**src/rtl/addsub_iter_pkg.sv**
```systemverilog
// Shared ALU definitions: operation codes and the add/sub FSM state encoding.
// Imported by the iterative add/sub unit and its interface users.
package alu_pkg;

    localparam logic OP_ADD = 1'b0;
    localparam logic OP_SUB = 1'b1;

    typedef enum logic [1:0] {
        IDLE = 2'd0,
        RUN  = 2'd1,
        DONE = 2'd2
    } state_t;

endpackage

```
**src/rtl/addsub_iter_if.sv**
```systemverilog
// Valid/ready bus of the iterative add/sub unit.
// master: producer/consumer side; slave: the unit (in_* handshake, out_* result + flags).
interface addsub_iter_if #(
    parameter int WIDTH = 64
);
    logic             in_valid;
    logic             in_ready;
    logic             op;
    logic [WIDTH-1:0] a;
    logic [WIDTH-1:0] b;
    logic             out_valid;
    logic             out_ready;
    logic [WIDTH-1:0] result;
    logic             cout;
    logic             ovf;
    logic             zf;
    logic             sf;

    modport master (
        output in_valid, op, a, b, out_ready,
        input  in_ready, out_valid, result, cout, ovf, zf, sf
    );

    modport slave (
        input  in_valid, op, a, b, out_ready,
        output in_ready, out_valid, result, cout, ovf, zf, sf
    );
endinterface

```
**src/rtl/addsub_iter_chunk.sv**
```systemverilog
// Combinational CHUNK-bit ripple adder slice.
// Ports: x, y operands, cin carry in; s sum, cout carry out.
module addsub_chunk #(
    parameter int CHUNK = 16
) (
    input  logic [CHUNK-1:0] x,
    input  logic [CHUNK-1:0] y,
    input  logic             cin,
    output logic [CHUNK-1:0] s,
    output logic             cout
);
    logic [CHUNK:0] c;

    always_comb begin
        c    = '0;
        s    = '0;
        c[0] = cin;
        for (int i = 0; i < CHUNK; i++) begin
            s[i]   = x[i] ^ y[i] ^ c[i];
            c[i+1] = (x[i] & y[i]) | (c[i] & (x[i] ^ y[i]));
        end
        cout = c[CHUNK];
    end
endmodule

```
**src/rtl/addsub_iter.sv**
```systemverilog
// Multi-cycle WIDTH-bit add/subtract, one CHUNK-bit slice per clock, with ZF/SF/OF/carry.
// Ports: clk, reset (sync, active-high), bus (slave side of addsub_iter_if).
module addsub_iter #(
    parameter int WIDTH = 64,
    parameter int CHUNK = 16
) (
    input  logic         clk,
    input  logic         reset,
    addsub_iter_if.slave bus
);
    import alu_pkg::*;

    localparam int N  = WIDTH / CHUNK;
    localparam int IW = (N > 1) ? $clog2(N) : 1;
    localparam logic [IW-1:0] LAST = IW'(N - 1);

    if (WIDTH % CHUNK != 0) begin : g_bad_chunk
        $error("addsub_iter: WIDTH must be a multiple of CHUNK");
    end

    state_t           state_q;
    logic [IW-1:0]    idx_q;
    logic [WIDTH-1:0] a_q;
    logic [WIDTH-1:0] b_q;
    logic [WIDTH-1:0] res_q;
    logic             carry_q;
    logic             cout_q;
    logic             ovf_q;
    logic             zf_q;
    logic             sf_q;
    logic             in_ready_q;
    logic             out_valid_q;

    logic [CHUNK-1:0] xs;
    logic [CHUNK-1:0] ys;
    logic [CHUNK-1:0] ss;
    logic             carry_d;
    logic [WIDTH-1:0] res_d;

    addsub_chunk #(.CHUNK(CHUNK)) u_chunk (
        .x    (xs),
        .y    (ys),
        .cin  (carry_q),
        .s    (ss),
        .cout (carry_d)
    );

    // Single shared slice adder: route the current slice in, merge its sum back.
    always_comb begin
        xs    = a_q[idx_q*CHUNK +: CHUNK];
        ys    = b_q[idx_q*CHUNK +: CHUNK];
        res_d = res_q;
        res_d[idx_q*CHUNK +: CHUNK] = ss;
    end

    always_ff @(posedge clk) begin
        if (reset) begin
            state_q     <= IDLE;
            idx_q       <= '0;
            a_q         <= '0;
            b_q         <= '0;
            res_q       <= '0;
            carry_q     <= 1'b0;
            cout_q      <= 1'b0;
            ovf_q       <= 1'b0;
            zf_q        <= 1'b1;
            sf_q        <= 1'b0;
            in_ready_q  <= 1'b1;
            out_valid_q <= 1'b0;
        end else begin
            unique case (state_q)
                IDLE: begin
                    if (bus.in_valid) begin
                        a_q        <= bus.a;
                        // Invert once here; carry-in of 1 completes A + ~B + 1.
                        b_q        <= (bus.op == OP_SUB) ? ~bus.b : bus.b;
                        carry_q    <= bus.op;
                        idx_q      <= '0;
                        res_q      <= '0;
                        zf_q       <= 1'b1;
                        sf_q       <= 1'b0;
                        in_ready_q <= 1'b0;
                        state_q    <= RUN;
                    end
                end
                RUN: begin
                    res_q   <= res_d;
                    carry_q <= carry_d;
                    idx_q   <= idx_q + 1'b1;
                    if (idx_q == LAST) begin
                        idx_q       <= '0;
                        cout_q      <= carry_d;
                        ovf_q       <= (a_q[WIDTH-1] == b_q[WIDTH-1]) &&
                                       (res_d[WIDTH-1] != a_q[WIDTH-1]);
                        zf_q        <= (res_d == '0);
                        sf_q        <= res_d[WIDTH-1];
                        out_valid_q <= 1'b1;
                        state_q     <= DONE;
                    end
                end
                DONE: begin
                    if (bus.out_ready) begin
                        out_valid_q <= 1'b0;
                        in_ready_q  <= 1'b1;
                        state_q     <= IDLE;
                    end
                end
                default: begin
                    state_q <= IDLE;
                end
            endcase
        end
    end

    assign bus.in_ready  = in_ready_q;
    assign bus.out_valid = out_valid_q;
    assign bus.result    = res_q;
    assign bus.cout      = cout_q;
    assign bus.ovf       = ovf_q;
    assign bus.zf        = zf_q;
    assign bus.sf        = sf_q;
endmodule

```
**src/flat_wrapper.sv**
```systemverilog
// flat-port wrapper written by rule: the top's interface ports become plain ports
module addsub_iter_flat import alu_pkg::*;
#(
    parameter int WIDTH = 64,
    parameter int CHUNK = 16
)
  (clk, reset, bus_in_valid, bus_op, bus_a, bus_b, bus_out_ready, bus_in_ready, bus_out_valid, bus_result, bus_cout, bus_ovf, bus_zf, bus_sf);
  addsub_iter_if #(.WIDTH(WIDTH)) bus_i ();
  input  logic clk;
  input  logic reset;
  input wire logic [$bits(bus_i.in_valid)-1:0] bus_in_valid;
  input wire logic [$bits(bus_i.op)-1:0] bus_op;
  input wire logic [$bits(bus_i.a)-1:0] bus_a;
  input wire logic [$bits(bus_i.b)-1:0] bus_b;
  input wire logic [$bits(bus_i.out_ready)-1:0] bus_out_ready;
  output wire logic [$bits(bus_i.in_ready)-1:0] bus_in_ready;
  output wire logic [$bits(bus_i.out_valid)-1:0] bus_out_valid;
  output wire logic [$bits(bus_i.result)-1:0] bus_result;
  output wire logic [$bits(bus_i.cout)-1:0] bus_cout;
  output wire logic [$bits(bus_i.ovf)-1:0] bus_ovf;
  output wire logic [$bits(bus_i.zf)-1:0] bus_zf;
  output wire logic [$bits(bus_i.sf)-1:0] bus_sf;
  assign bus_i.in_valid = bus_in_valid;
  assign bus_i.op = bus_op;
  assign bus_i.a = bus_a;
  assign bus_i.b = bus_b;
  assign bus_i.out_ready = bus_out_ready;
  assign bus_in_ready = bus_i.in_ready;
  assign bus_out_valid = bus_i.out_valid;
  assign bus_result = bus_i.result;
  assign bus_cout = bus_i.cout;
  assign bus_ovf = bus_i.ovf;
  assign bus_zf = bus_i.zf;
  assign bus_sf = bus_i.sf;
  addsub_iter #(.WIDTH(WIDTH), .CHUNK(CHUNK)) u_core (.clk(clk), .reset(reset), .bus(bus_i));
endmodule
```
**config.mk**
```make
export PLATFORM = ihp-sg13g2
export DESIGN_NAME = addsub_iter_flat
export DESIGN_NICKNAME = d
export VERILOG_FILES = /design/src/rtl/addsub_iter_pkg.sv /design/src/rtl/addsub_iter_if.sv /design/src/rtl/addsub_iter_chunk.sv /design/src/rtl/addsub_iter.sv /design/src/flat_wrapper.sv
export SDC_FILE = /design/constraint.sdc
export NUM_CORES = 1
export LEC_CHECK = 0
export ABC_AREA = 1
export BUFFER_PORTS_ARGS = -buffer_cell sg13g2_buf_2
export CORE_ASPECT_RATIO = 0.5
export CORE_MARGIN = 22
export CORE_UTILIZATION = 35
export CTS_CLUSTER_DIAMETER = 100
export CTS_CLUSTER_SIZE = 6
export DETAILED_ROUTE_END_ITERATION = 8
export HOLD_SLACK_MARGIN = 0.08
export PLACE_DENSITY = 0.63
export SYNTH_ARGS = -nofsm -noshare
export SYNTH_HDL_FRONTEND = slang
export SYNTH_SLANG_ARGS = --single-unit
```
**constraint.sdc**
```tcl
create_clock -name clk -period 4.5 [get_ports clk]
set_input_delay 0.225 -clock clk [delete_from_list [all_inputs] [get_ports clk]]
set_output_delay 0.225 -clock clk [all_outputs]
set_load 0.02 [all_outputs]
```
Yosys cells after proc, flatten, opt, wreduce, memory -nomap -nowiden
Cells that the tools add are included.
{"block": "totals", "register_bits": 203, "inputBits": 133}
{"block": "classes", "n_addsub": 2, "eq_ne": 8, "shifts": 4, "muxes": 24, "bitwise_logic": 81, "reduce_logical": 13}
{"cell": "64-bit 2-to-1 mux", "n": 2}
{"cell": "64-bit one-hot mux with 2 select lines", "n": 1}
{"cell": "64-bit by 7-bit variable part select with 16-bit output", "n": 2}
{"cell": "64-bit bitwise mux", "n": 1}
{"cell": "64-bit logical NOT", "n": 1}
{"cell": "64-bit NOT", "n": 1}
{"cell": "16-bit by 34-bit variable shift with 64-bit output, first input constant", "n": 1}
{"cell": "16-bit by 34-bit variable part select with 64-bit output", "n": 1}
{"cell": "6-bit negation with 34-bit output", "n": 1}
{"cell": "1-bit AND", "n": 32}
{"cell": "1-bit bitwise XOR", "n": 32}
{"cell": "1-bit OR", "n": 16}
{"cell": "3-bit AND reduction", "n": 4}
{"cell": "2-bit 2-to-1 mux", "n": 5}
{"cell": "1-bit one-hot mux with 2 select lines", "n": 5}
{"cell": "1-bit 2-to-1 mux", "n": 8}
{"cell": "2-bit one-hot mux with 3 select lines", "n": 1}
{"cell": "2-bit AND reduction", "n": 3}
{"cell": "2-bit nonzero test", "n": 3}
{"cell": "2-bit equality test, second input constant", "n": 2}
{"cell": "2-bit inequality test, second input constant", "n": 2}
{"cell": "2-bit one-hot mux with 2 select lines", "n": 1}
{"cell": "2-bit by 1-bit adder with 2-bit output, second input constant", "n": 1}
{"cell": "2-bit by 1-bit equality test with 1-bit output, second input constant", "n": 1}
{"cell": "other kinds (5)", "n": 5}

Logic depth before layout (Yosys ltp)
Gate-level depths: netlist (run 1).
{"block": "depth", "word_depth": 38, "ltp_mapped": 43, "ltp_nobuf": 42}

By module
From an unflattened synthesis (run 1), not the netlist that was laid out.
{"block": "unflattened", "cells_unflattened": 1420, "hier_area_um2": 20823.3}
{"module": "addsub_iter", "instances": 1, "cells_each": 1336, "area_per_inst_um2": 19883.4, "seq_area_each_um2": 9944.7}
{"module": "addsub_chunk", "instances": 1, "cells_each": 84, "area_per_inst_um2": 939.9, "seq_area_each_um2": 0.0}

Worst setup path after synthesis (run 1)
Ideal clock, no wire load.
{"block": "synth_path", "path_type": "reg2reg", "start": "reg u_core.idx_q[0]", "end": "reg u_core.zf_q, in the netlist u_core.bus.zf", "t_arrival_ns": 2.423, "setup_slack_ns": 1.955, "stages_incl_launch_ff": 40, "path_buffers": 1, "synth_period_minus_slack_ns": 2.545, "path_cell_list": "dfrbpq_1 -> buf_16 -> nand2_2 -> o21ai_1 -> inv_1 -> nand2_2 -> nand2_2 -> nand2_2 -> o21ai_1 -> nand2_2 -> nand2_2 -> nand2_2 -> nand2_2 -> nand2_2 -> nand2_2 -> nand2_2 -> nand2_2 -> nand2_2 -> [4 not listed] -> nand2_2 -> nand2_2 -> nand2_2 -> nand2_2 -> nand2_2 -> nand2_2 -> nand2_2 -> nand2_2 -> nand2_2 -> nand2_2 -> nand2_2 -> nand2_2 -> nand3_1 -> nand3_1 -> nand2_2 -> nor2_2 -> nand3_1 -> a21oi_2"}
{"block": "synth_via", "elab_chain_len": 38, "elab_cells_between_ends": 89, "cone_classes": "1 x add/sub; 2 x eq/ne; 4 x shift; 3 x mux; 77 x bitwise; 2 x reduce/logical"}
{"element": "start, declared", "line_no": "addsub_iter.sv:22", "rtl": "logic [IW-1:0] idx_q;"}
{"element": "start signal, assigned", "line_no": "addsub_iter.sv:89", "rtl": "idx_q <= idx_q + 1'b1;"}
{"element": "64-bit by 7-bit variable part select with 16-bit output (on tied branches)", "line_no": "addsub_iter.sv:50, addsub_iter.sv:51"}
{"element": "1-bit bitwise XOR", "line_no": "addsub_iter_chunk.sv:19, addsub_iter_chunk.sv:20"}
{"element": "1-bit AND", "line_no": "addsub_iter_chunk.sv:20", "rtl": "c[i+1] = (x[i] & y[i]) | (c[i] & (x[i] ^ y[i]));"}
{"element": "1-bit OR", "line_no": "addsub_iter_chunk.sv:20"}
{"element": "1-bit AND", "line_no": "addsub_iter_chunk.sv:20"}
{"element": "1-bit OR", "line_no": "addsub_iter_chunk.sv:20"}
{"element": "1-bit AND", "line_no": "addsub_iter_chunk.sv:20"}
{"element": "1-bit OR", "line_no": "addsub_iter_chunk.sv:20"}
{"element": "[22 not listed]"}
{"element": "1-bit AND", "line_no": "addsub_iter_chunk.sv:20"}
{"element": "1-bit OR", "line_no": "addsub_iter_chunk.sv:20"}
{"element": "1-bit bitwise XOR", "line_no": "addsub_iter_chunk.sv:19", "rtl": "s[i] = x[i] ^ y[i] ^ c[i];"}
{"element": "16-bit by 34-bit variable part select with 64-bit output", "line_no": "addsub_iter.sv:53", "rtl": "res_d[idx_q*CHUNK +: CHUNK] = ss;"}
{"element": "64-bit bitwise mux", "line_no": "addsub_iter.sv:53"}
{"element": "64-bit logical NOT", "line_no": "addsub_iter.sv:95", "rtl": "zf_q <= (res_d == '0);"}
{"element": "1-bit 2-to-1 mux", "line_no": "addsub_iter.sv:90", "rtl": "if (idx_q == LAST) begin"}
{"element": "1-bit one-hot mux with 2 select lines", "line_no": "addsub_iter.sv:71", "rtl": "unique case (state_q)"}
{"element": "end signal, assigned", "line_no": "addsub_iter.sv:95"}
{"element": "end, declared", "line_no": "addsub_iter.sv:29", "rtl": "logic zf_q;"}
Several ways; a longest one is shown, not always the timed one. The select of a mux whose other input is x is not followed.
A chain may end at the register's enable or synchronous reset.

Final worst setup path (run 1)
{"block": "layout_path", "start": "reg u_core.idx_q[1]", "end": "reg u_core.zf_q, in the netlist u_core.bus.zf"}
The elaborated chain is that of the path after synthesis.

==> results of run 1 <==
[final cells by class]
class	count	area, um^2
timing repair buffer	338	2820
clock buffer	49	2220
tie	203	1470
multi-input combinational	924	8680
sequential	203	9940
inverter	121	673
fill	3432	30500
clock inverter	1	5.44
[per-stage QoR]
step	power [mW]	hold WS, ns	utilization	instance area (um^2)	setup WS [ns]
floorplan	3.02	0.266	-	21600	1.96
global placement	3.22	0.277	0.419	23600	1.11
detailed placement	3.22	0.280	0.419	23600	0.947
CTS	5.46	0.0918	0.458	25800	0.918
global route	5.60	0.0937	0.458	25800	0.542
finish	5.44	0.125	0.458	25800	0.945
[cells in the mapped netlist]
| library cell | count |
|---|---|
| buf_1 | 90 |
| buf_4 | 1 |
| nor2_1 | 70 |
| a22oi_1 | 53 |
| nand4_1 | 5 |
| dfrbpq_1 | 203 |
| nor3_1 | 4 |
| o21ai_1 | 156 |
| buf_2 | 6 |
| mux2_1 | 4 |
| tiehi | 1 |
| nand3_1 | 24 |
| inv_8 | 1 |
| inv_2 | 1 |
| inv_1 | 119 |
| a221oi_1 | 1 |
| xnor2_1 | 39 |
| nand3b_1 | 4 |
| nand2_2 | 33 |
| nor4_1 | 3 |
| nand2_1 | 175 |
| buf_16 | 2 |
| a21oi_2 | 2 |
| nor2b_1 | 1 |
| or4_1 | 1 |
| nor2_2 | 7 |
| and2_1 | 26 |
| nand2b_1 | 16 |
| xor2_1 | 51 |
| a21oi_1 | 237 |
| or2_1 | 12 |
[layer usage]
layer	track usage	vias to the layer above
Metal3	0.115	191
Metal2	0.201	4434
Metal5	0	-
Metal4	0.00148	4
Metal1	-	5399
[registers in the layout (all words and copies together) (netlist names)]
| signal | count |
|---|---|
| u_core.bus.ovf | 1 |
| u_core.bus.in_ready | 1 |
| u_core.a_q | 64 |
| u_core.b_q | 64 |
| u_core.bus.out_valid | 1 |
| u_core.bus.sf | 1 |
| u_core.bus.result | 64 |
| u_core.state_q | 2 |
| u_core.carry_q | 1 |
| u_core.bus.cout | 1 |
| u_core.bus.zf | 1 |
| u_core.idx_q | 2 |
[worst max-delay path by stage]
stage                     from            end  slack (ns)  cells past startpoint
3_3_place_gp   u_core.idx_q[1]  u_core.bus.zf        1.11                     22
2_1_floorplan  u_core.idx_q[0]  u_core.bus.zf        1.96                     39
3_5_place_dp   u_core.idx_q[1]  u_core.bus.zf        0.95                     22
6_report       u_core.idx_q[1]  u_core.bus.zf        0.94                     25
5_1_grt        u_core.idx_q[1]  u_core.bus.zf        0.54                     22
4_1_cts        u_core.idx_q[1]  u_core.bus.zf        0.92                     22
[layout by cell type, fill, tap and decap left out, types with 4 or more instances in the layout]
master / Yosys / layout
nand2_2: 33 / 33
and2_1: 26 / 26
xor2_1: 51 / 51
nand3b_1: 4 / 4
tiehi: 1 / 203
nor3_1: 4 / 4
dfrbpq_1: 203 / 203
or2_1: 12 / 12
buf_2: 6 / 202
nand3_1: 24 / 24
a22oi_1: 53 / 53
inv_1: 119 / 120
nand4_1: 5 / 5
nor2_1: 70 / 70
mux2_1: 4 / 4
nand2_1: 175 / 175
a21oi_1: 237 / 237
nand2b_1: 16 / 16
buf_16: 2 / 49
buf_1: 90 / 136
xnor2_1: 39 / 39
o21ai_1: 156 / 156
nor2_2: 7 / 7
[power groups by stage]
stage          registers, mW  clock network [mW]  logic (mW)
6_report                2.64                2.23       0.573
5_1_grt                 2.65                2.31       0.642
4_1_cts                 2.64                2.24       0.572
3_5_place_dp            2.66                   0       0.568
3_3_place_gp            2.66                   0       0.563
2_1_floorplan           2.65                   0       0.373
[logic make-up (layout without fill, tap and decap cells)]
logic type,count (synthesis),count (layout),share of synthesized area
AOI/OAI and AO/OA,449,449,0.208
and+or+nand+nor,381,381,0.155
buffers and inverters,220,509,0.0739
DFF,203,203,0.494
xor gates and xnor gates,90,90,0.0649
muxes,4,4,0.00361
other,1,203,0.000361
[worst max-delay path: cells and delay by family, from the launching register on]
kind                      cells  cell delay (ns)
and+or+nand+nor              20             2.35
xor gates and xnor gates      1             0.26
DFF                           1             0.22
AOI/OAI and AO/OA             2             0.19
buffers and inverters         2             0.39
==> impl_metrics.yaml, run 1 <==
outcome:
  status: "finished clean"
routing:
  wl_um: 48900
  drt-vias-per-instance: 5.45
  metal3_length_um: 19700
  routed.top_layer: "Metal5"
  post_drt_wl_per_cell_um: 26.6
  ant_nets: 0
  wl_metal2_um: 27800
  drc: 0
  dr.pass1.iters: 4
  num_vias: 10000
  wl_metal4_um: 1240
  drt_iter0_drc: 498
timing:
  max_clock_freq_ghz: 0.281
  post-route-period-util: 0.790
  clock-skew-final_ns: 0.00548
  drv_fanout: 0
  hold_violations: 0
  setup_violations: 0
  tns_ns: 0
  maxSlewViolCount: 0
  rsz0062_at_grt: "false"
  worst_pin_slew_ns: 0.316
  final.min_clock_period_ns: 3.56
  slew_headroom: 0.874
finish:
  final_cells: 1839
  area_growth_pct: 28.3
  layout-drive-gt1-share: 0.160
  antennaDiodeCount: 0
  fin_nets: 1967
worst_hold_path:
  hp-class: "in2reg"
  hold_start: "bus_a[0]"
  whs_path_depth: 3
  holdPathEnd: "u_core.a_q[0]"
cts:
  htree_levels: 3
  clk_latency_ns: 0.26
  numCtsBuffers: 43
  clkTransAtPathRegs_ns: 0.02
  cts_tree: "built"
  cts.sinks: 203
  ctsResizeCount: 0
  cts_max_path_buffers: 3
  cts_setup_buffers: 0
  root_buffer: "buf_16"
  ctsHoldBuffers: 0
floorplanning:
  die_area_um2: 81800
  design.core.area_um2: 56400
  die_height_um: 214
  die_w_um: 383
  start_util: 0.357
  tapCellCount: 0
  io_pins: 203
  num_rows: 44
placed_design:
  io_buffers: 202
  globalplace.congestion: 0.482
  dp_cells: 1789
  dp_hpwl_um: 39900
synthesis:
  yosysSeqAreaShare: 0.494
  avgSynthCellArea_um2: 14.9
  synthTopCellsByArea: "dfrbpq_1 (49%), a21oi_1 (11%), o21ai_1 (7.0%)"
  ys_seq_elements: 203
  yosys_warnings: 1
  synth_cells: 1348
  ys_types: 31
  synth_area_um2: 20100
  synth_top_area_cell: "dfrbpq_1"
  yosysTopAreaCellShare: 0.494
global_route:
  grt-ovfl-total: 0
  grt_usage: 0.0769
  grt_start_max_net_pins: 9
  antenna_found_initial: 0
  grt_pass1_vias: 10300
  grt_pass1_wl_um: 73200
critical_path:
  r2r-start: "u_core.idx_q[1]"
  cp_slowest_stage_delay_ns: 0.26
  timing.critical_path.fanout_max: 8
  rr_worst_depth: 25
  worstSetupPathType: "reg2reg"
  startpoint_type: "flop"
  end_kind: "flop"
  crit_arrival_ns: 3.70
  timing.rr.end: "u_core.bus.zf"
  cpMaxStageDelayCell: "xnor2_1"
  reg2reg_slack_ns: 0.94
  required_ns: 4.64
power_and_ir_drop:
  seq_power_share: 0.485
  power_density_nw_per_um2: 211
  internal_power_mw: 4.37
  combPwrFrac: 0.105
  p_leak_nw: 2040
  power_frac_clock: 0.410
  peakVddDrop_mv: 2.38
  power_switching_mw: 1.07
  switching_share: 0.196
job:
  cap_violations: 0
Power figures use the tool's default switching activity.
==> run 2, diff against run 1 <==
ABC_AREA = 0   (was 1)
clock period = 3.7 ns   (was 4.5 ns; I/O delays follow)
==> run 2 against run 1 <==
Clock power grew 22%; count of clock-buffer cells in the layout did not move; maximum frequency rose by 18%; area after synthesis grew 4.3%; first-iteration DRC count rose by 22%; global-route usage grew 0.36 points; routed wire length is 10% higher; non-clock buffer count increased by 24; cell area increased by 4.9%; setup slack worse by 0.26 ns; register-to-register slack got worse by 0.26 ns; total power grew 21%.
==> impl_metrics.yaml, run 2 <==
outcome:
  status: "finished clean"
routing:
  dr.pass1.iters: 4
  post_drt_wl_per_cell_um: 29.7
  ant_nets: 0
  wl_um: 53900
  num_vias: 10600
  drc: 0
  drt-vias-per-instance: 5.83
  drt_iter0_drc: 606
critical_path:
  crit_buf_inv: 2
  cp_slowest_stage_delay_ns: 0.58
  timing.critical_path.fanout_max: 8
  crit_arrival_ns: 3.15
  cp_top_family: "simple AND/OR/NAND/NOR gates"
  required_ns: 3.84
  startpoint_type: "flop"
  worstSetupPathType: "reg2reg"
  path_cells: "buf_1 -> buf_1 -> mux4_1 -> a21oi_1 -> o21ai_1 -> nand2b_1 -> nor4_1 -> a21o_1 -> a221oi_1 -> nor4_1 -> mux2_1 -> nor2_1 -> a21oi_1 -> nor2_1"
  end_kind: "flop"
  cpMaxStageDelayCell: "nor4_1"
timing:
  max_clock_freq_ghz: 0.332
  worst_pin_slew_ns: 0.704
  slew_headroom: 0.719
  tns_ns: 0
  clock-skew-final_ns: 0.00676
  hold_violations: 0
  whs_ns: 0.109
  final.min_clock_period_ns: 3.01
  drv_fanout: 0
  setup_violations: 0
  maxSlewViolCount: 0
  rsz0062_at_grt: "false"
  post-route-period-util: 0.814
synthesis:
  synth_area_um2: 21000
  synth_common_cells: "nor2_1 (251), dfrbpq_1 (203), nand2_1 (161), a21oi_1 (105), buf_1 (99)"
  synth_cells: 1309
  yosysMostFrequentCell: "nor2_1"
  ys_seq_elements: 203
  synthFlopType: "dfrbpq_1"
  yosysSeqAreaShare: 0.474
  synth_top_area_cell: "dfrbpq_1"
  ys_types: 34
  synthTopCellsByArea: "dfrbpq_1 (47%), nor2_1 (8.7%), mux4_1 (5.8%)"
  avgSynthCellArea_um2: 16.0
  yosys_warnings: 1
  yosysTopAreaCellShare: 0.474
global_route:
  grt_usage: 0.0805
  grt_pass1_vias: 10800
  grt_start_max_net_pins: 9
  grt-ovfl-total: 0
  antenna_found_initial: 0
  grt_pass1_wl_um: 79700
worst_hold_path:
  hp-class: "in2reg"
finish:
  final_common_cell: "nor2_1"
  fin_util: 0.460
  num-fill-cells: 3539
  final_cell_mix: "nor2_1 (251), buf_2 (207), dfrbpq_1 (203), tiehi (203), nand2_1 (161)"
  fin_nets: 1940
  layout-drive-gt1-share: 0.142
  antennaDiodeCount: 0
  final_area_um2: 27100
  area_growth_pct: 29.0
cts:
  cts.sinks: 203
  clk_latency_ns: 0.26
  cts_tree: "built"
  root_buffer: "buf_16"
  numCtsBuffers: 43
  cts_setup_buffers: 0
  cts_max_path_buffers: 3
  clkTransAtPathRegs_ns: 0.02
  htree_levels: 3
floorplanning:
  die_height_um: 217
  start_util: 0.357
  die_area_um2: 84800
  tapCellCount: 0
  die_w_um: 390
  design.core.area_um2: 58900
  num_rows: 45
  io_pins: 203
power_and_ir_drop:
  p_leak_nw: 2130
  peakVddDrop_mv: 6.25
  p_total_mw: 6.58
  power_density_nw_per_um2: 243
placed_design:
  placed_area_um2: 24200
  dp_hpwl_um: 43100
  globalplace.congestion: 0.511
  io_buffers: 202
job:
  cap_violations: 0
run 2: cells by family after synthesis:
logic type / after synthesis / synth area share
and+or+nand+nor: 597 / 0.231
AOI/OAI and AO/OA: 249 / 0.119
DFF: 203 / 0.474
buffers and inverters: 130 / 0.0501
xor gates and xnor gates: 95 / 0.0657
muxes: 34 / 0.0598
other: 1 / 0.000346
run 2: layout make-up:
class                      instances  area (um^2)  area share
clock inverter                     1         5.44    0.000201
inverter                          19          103     0.00382
sequential                       203         9940       0.367
timing repair buffer             362         3350       0.124
tie                              203         1470      0.0544
clock buffer                      49         2220      0.0821
multi-input combinational        975         9990       0.369
run 2: worst min-delay path, delay by kind of cell:
| kind | cells | cell delay, ns |
|---|---|---|
| buffers and inverters | 1 | 0.06 |
| AND/OR/NAND/NOR | 1 | 0.04 |
| AO/OA/AOI/OAI | 1 | 0.05 |
run 2: worst paths after layout:
path	from	slack, ns	cells past startpoint	end
min reg2reg	u_core.bus.sf	0.29	2	u_core.bus.sf
min	bus_a[50]	0.11	3	u_core.a_q[50]
max reg2reg	u_core.idx_q[1]	0.69	14	u_core.bus.ovf
max	u_core.idx_q[1]	0.69	14	u_core.bus.ovf
run 2: where the power goes:
group / total (mW) / internal, mW / switching [mW]
logic: 0.691 / 0.286 / 0.405
clock network: 2.72 / 1.92 / 0.796
registers: 3.17 / 3.11 / 0.0583
total: 6.58 / 5.32 / 1.26
run 2: per-stage QoR:
step / worst slack (ns) / cells
floorplan: 1.33 / 1511
global placement: 0.800 / 1724
detailed placement: 0.724 / 1724
CTS: 0.710 / 1812
global route: 0.405 / 1812
finish: 0.687 / 1812
run 2: repair_timing:
| action | CTS | global route |
|---|---|---|
| endpoints found under the hold margin | 38 | 0 |
| hold buffers | 38 | 0 |
| resized for setup | 0 | 0 |
run 2: routing by layer:
metal   GRT usage  share of wire  wire length [um]  up-vias
Metal1          -              -                 -     5505
Metal3      0.124           0.41             22200      257
Metal2      0.207           0.56             30200     4789
Metal5          0         0.0012                62        -
Metal4   0.000349          0.026              1420        7
==> run 3, diff against run 2 <==
ABC_AREA = 1   (was 0)
clock period = 2.9 ns   (was 3.7 ns; I/O delays follow)
==> run 3 against run 2 <==
The run now ends with negative setup slack unresolved; hold slack better by 0.00095 ns; flip-flop and latch count stayed put; first-iteration DRC count is 7.6% lower; total power up 31%; largest cell class is now registers.
==> impl_metrics.yaml, run 3 (synthesis gave the netlist of run 1 again) <==
critical_path:
  crit_arrival_ns: 3.13
  required_ns: 3.04
  end_kind: "flop"
  cp_common_cell: "nand2_2"
  worstSetupPathType: "reg2reg"
  startpoint_type: "flop"
  cp_slowest_stage_delay_ns: 0.20
  cpMaxStageDelayCell: "dfrbpq_2"
  timing.critical_path.fanout_max: 6
timing:
  final.setup.worst_slack_ns: -0.0905
  maxSlewViolCount: 0
  rsz0062_at_grt: "true"
  tns_ns: -0.198
  worst_pin_slew_ns: 0.682
  setup_violations: 3
  slew_headroom: 0.728
  post-route-period-util: 1.03
  final.min_clock_period_ns: 2.99
  max_clock_freq_ghz: 0.334
  hold_violations: 0
  drv_fanout: 0
  whs_ns: 0.110
  clock-skew-final_ns: 0.00423
global_route:
  grt_pass1_vias: 10900
  grt_pass1_wl_um: 75900
  grt_usage: 0.0791
  antenna_found_initial: 0
  grt_start_max_net_pins: 9
  grt-ovfl-total: 0
finish:
  area_growth_pct: 40.5
  final_common_cell: "a21oi_1"
  layout-drive-gt1-share: 0.176
  final_cell_mix: "a21oi_1 (230), buf_1 (227), buf_2 (224), tiehi (203), dfrbpq_1 (201)"
  antennaDiodeCount: 0
  fin_nets: 2166
floorplanning:
  io_pins: 203
  start_util: 0.357
  design.core.area_um2: 56400
  num_rows: 44
  die_height_um: 214
  die_area_um2: 81800
  tapCellCount: 0
  die_w_um: 383
routing:
  ant_nets: 0
  dr.pass1.iters: 4
  metal3_length_um: 19500
  drc: 0
  wl_metal2_um: 29900
  drt_iter0_drc: 560
  num_vias: 10900
  wl_metal4_um: 1360
  routed.top_layer: "Metal4"
  post_drt_wl_per_cell_um: 24.9
  drt-vias-per-instance: 5.33
  wl_um: 50700
cts:
  cts.sinks: 203
  cts_tree: "built"
  clk_latency_ns: 0.26
  numCtsBuffers: 43
  root_buffer: "buf_16"
  htree_levels: 3
  clkTransAtPathRegs_ns: 0.02
  cts_max_path_buffers: 3
outcome:
  status: "finished, violations left"
  violations: "negative setup slack"
power_and_ir_drop:
  power_density_nw_per_um2: 306
  p_leak_nw: 1930
  peakVddDrop_mv: 19.9
worst_hold_path:
  hp-class: "in2reg"
placed_design:
  io_buffers: 202
  globalplace.congestion: 0.482
  dp_hpwl_um: 39300
  pre_cts_slack_ns: -0.141
job:
  cap_violations: 0
[run 3: cell types whose count changed in the layout (fill, tap and decap cells not counted), sizes merged, moves of 19 or more]
cell,change
nor3,-81
dlygate4sd3,+38
a21oi,+133
nor2,-174
and2,+19
a22oi,-22
o21ai,+111
mux4,-32
xor2,-21
inv,+102
nand2,+47
buf,+137
[run 3: where the power goes]
part,internal (mW),total [mW],switching (mW)
registers,4.02,4.09,0.0774
logic,0.468,1.09,0.625
clock network,2.45,3.46,1.00
total,6.94,8.65,1.71
[run 3: final timing paths]
check	slack, ns	from	depth (start not counted)	to
worst max-delay path	-0.09	u_core.idx_q[1]	39	u_core.bus.zf
worst min-delay path	0.11	bus_b[54]	3	u_core.b_q[54]
worst min register to register	0.29	u_core.b_q[42]	2	u_core.b_q[42]
worst max register to register	-0.09	u_core.idx_q[1]	39	u_core.bus.zf
[run 3: cell type report]
| type | count | area [um^2] |
|---|---|---|
| Clock buffer | 49 | 2220 |
| Inverter | 121 | 673 |
| Clock inverter | 1 | 5.44 |
| Timing Repair Buffer | 537 | 5130 |
| Tie cell | 203 | 1470 |
| Multi-Input combinational cell | 924 | 8830 |
| Fill cell | 3338 | 28100 |
| Sequential cell | 203 | 9950 |
[run 3: critical path: cells and delay by family, from the launching register on]
family,cells,cell delay [ns]
XOR/XNOR,1,0.12
flip-flops,1,0.20
buffers and inverters,6,0.57
AND/OR/NAND/NOR,30,1.84
AO/OA/AOI/OAI,2,0.16
[run 3: metrics by stage]
stage / instance area [um^2] / utilization / power [mW] / std cells
after floorplan: 21600 / - / 4.69 / 1550
after global placement: 24200 / 0.429 / 5.07 / 1860
after detailed placement: 24200 / 0.429 / 5.07 / 1860
after CTS: 28000 / 0.497 / 8.63 / 2017
after global routing: 28300 / 0.502 / 8.91 / 2038
final: 28300 / 0.502 / 8.65 / 2038
[run 3: what timing repair did]
| item | in CTS | in global routing |
|---|---|---|
| gates resized for setup | 21 | 24 |
| setup endpoints to repair | 1 | 18 |
| pin swaps | 18 | 20 |
| endpoints found under the hold margin | 78 | 0 |
| hold buffers | 76 | 0 |
| setup buffers | 31 | 22 |
[run 3: layer usage]
layer,up-vias,track usage
Metal3,198,0.112
Metal5,-,0
Metal4,0,0.000686
Metal2,4860,0.216
Metal1,5809,-
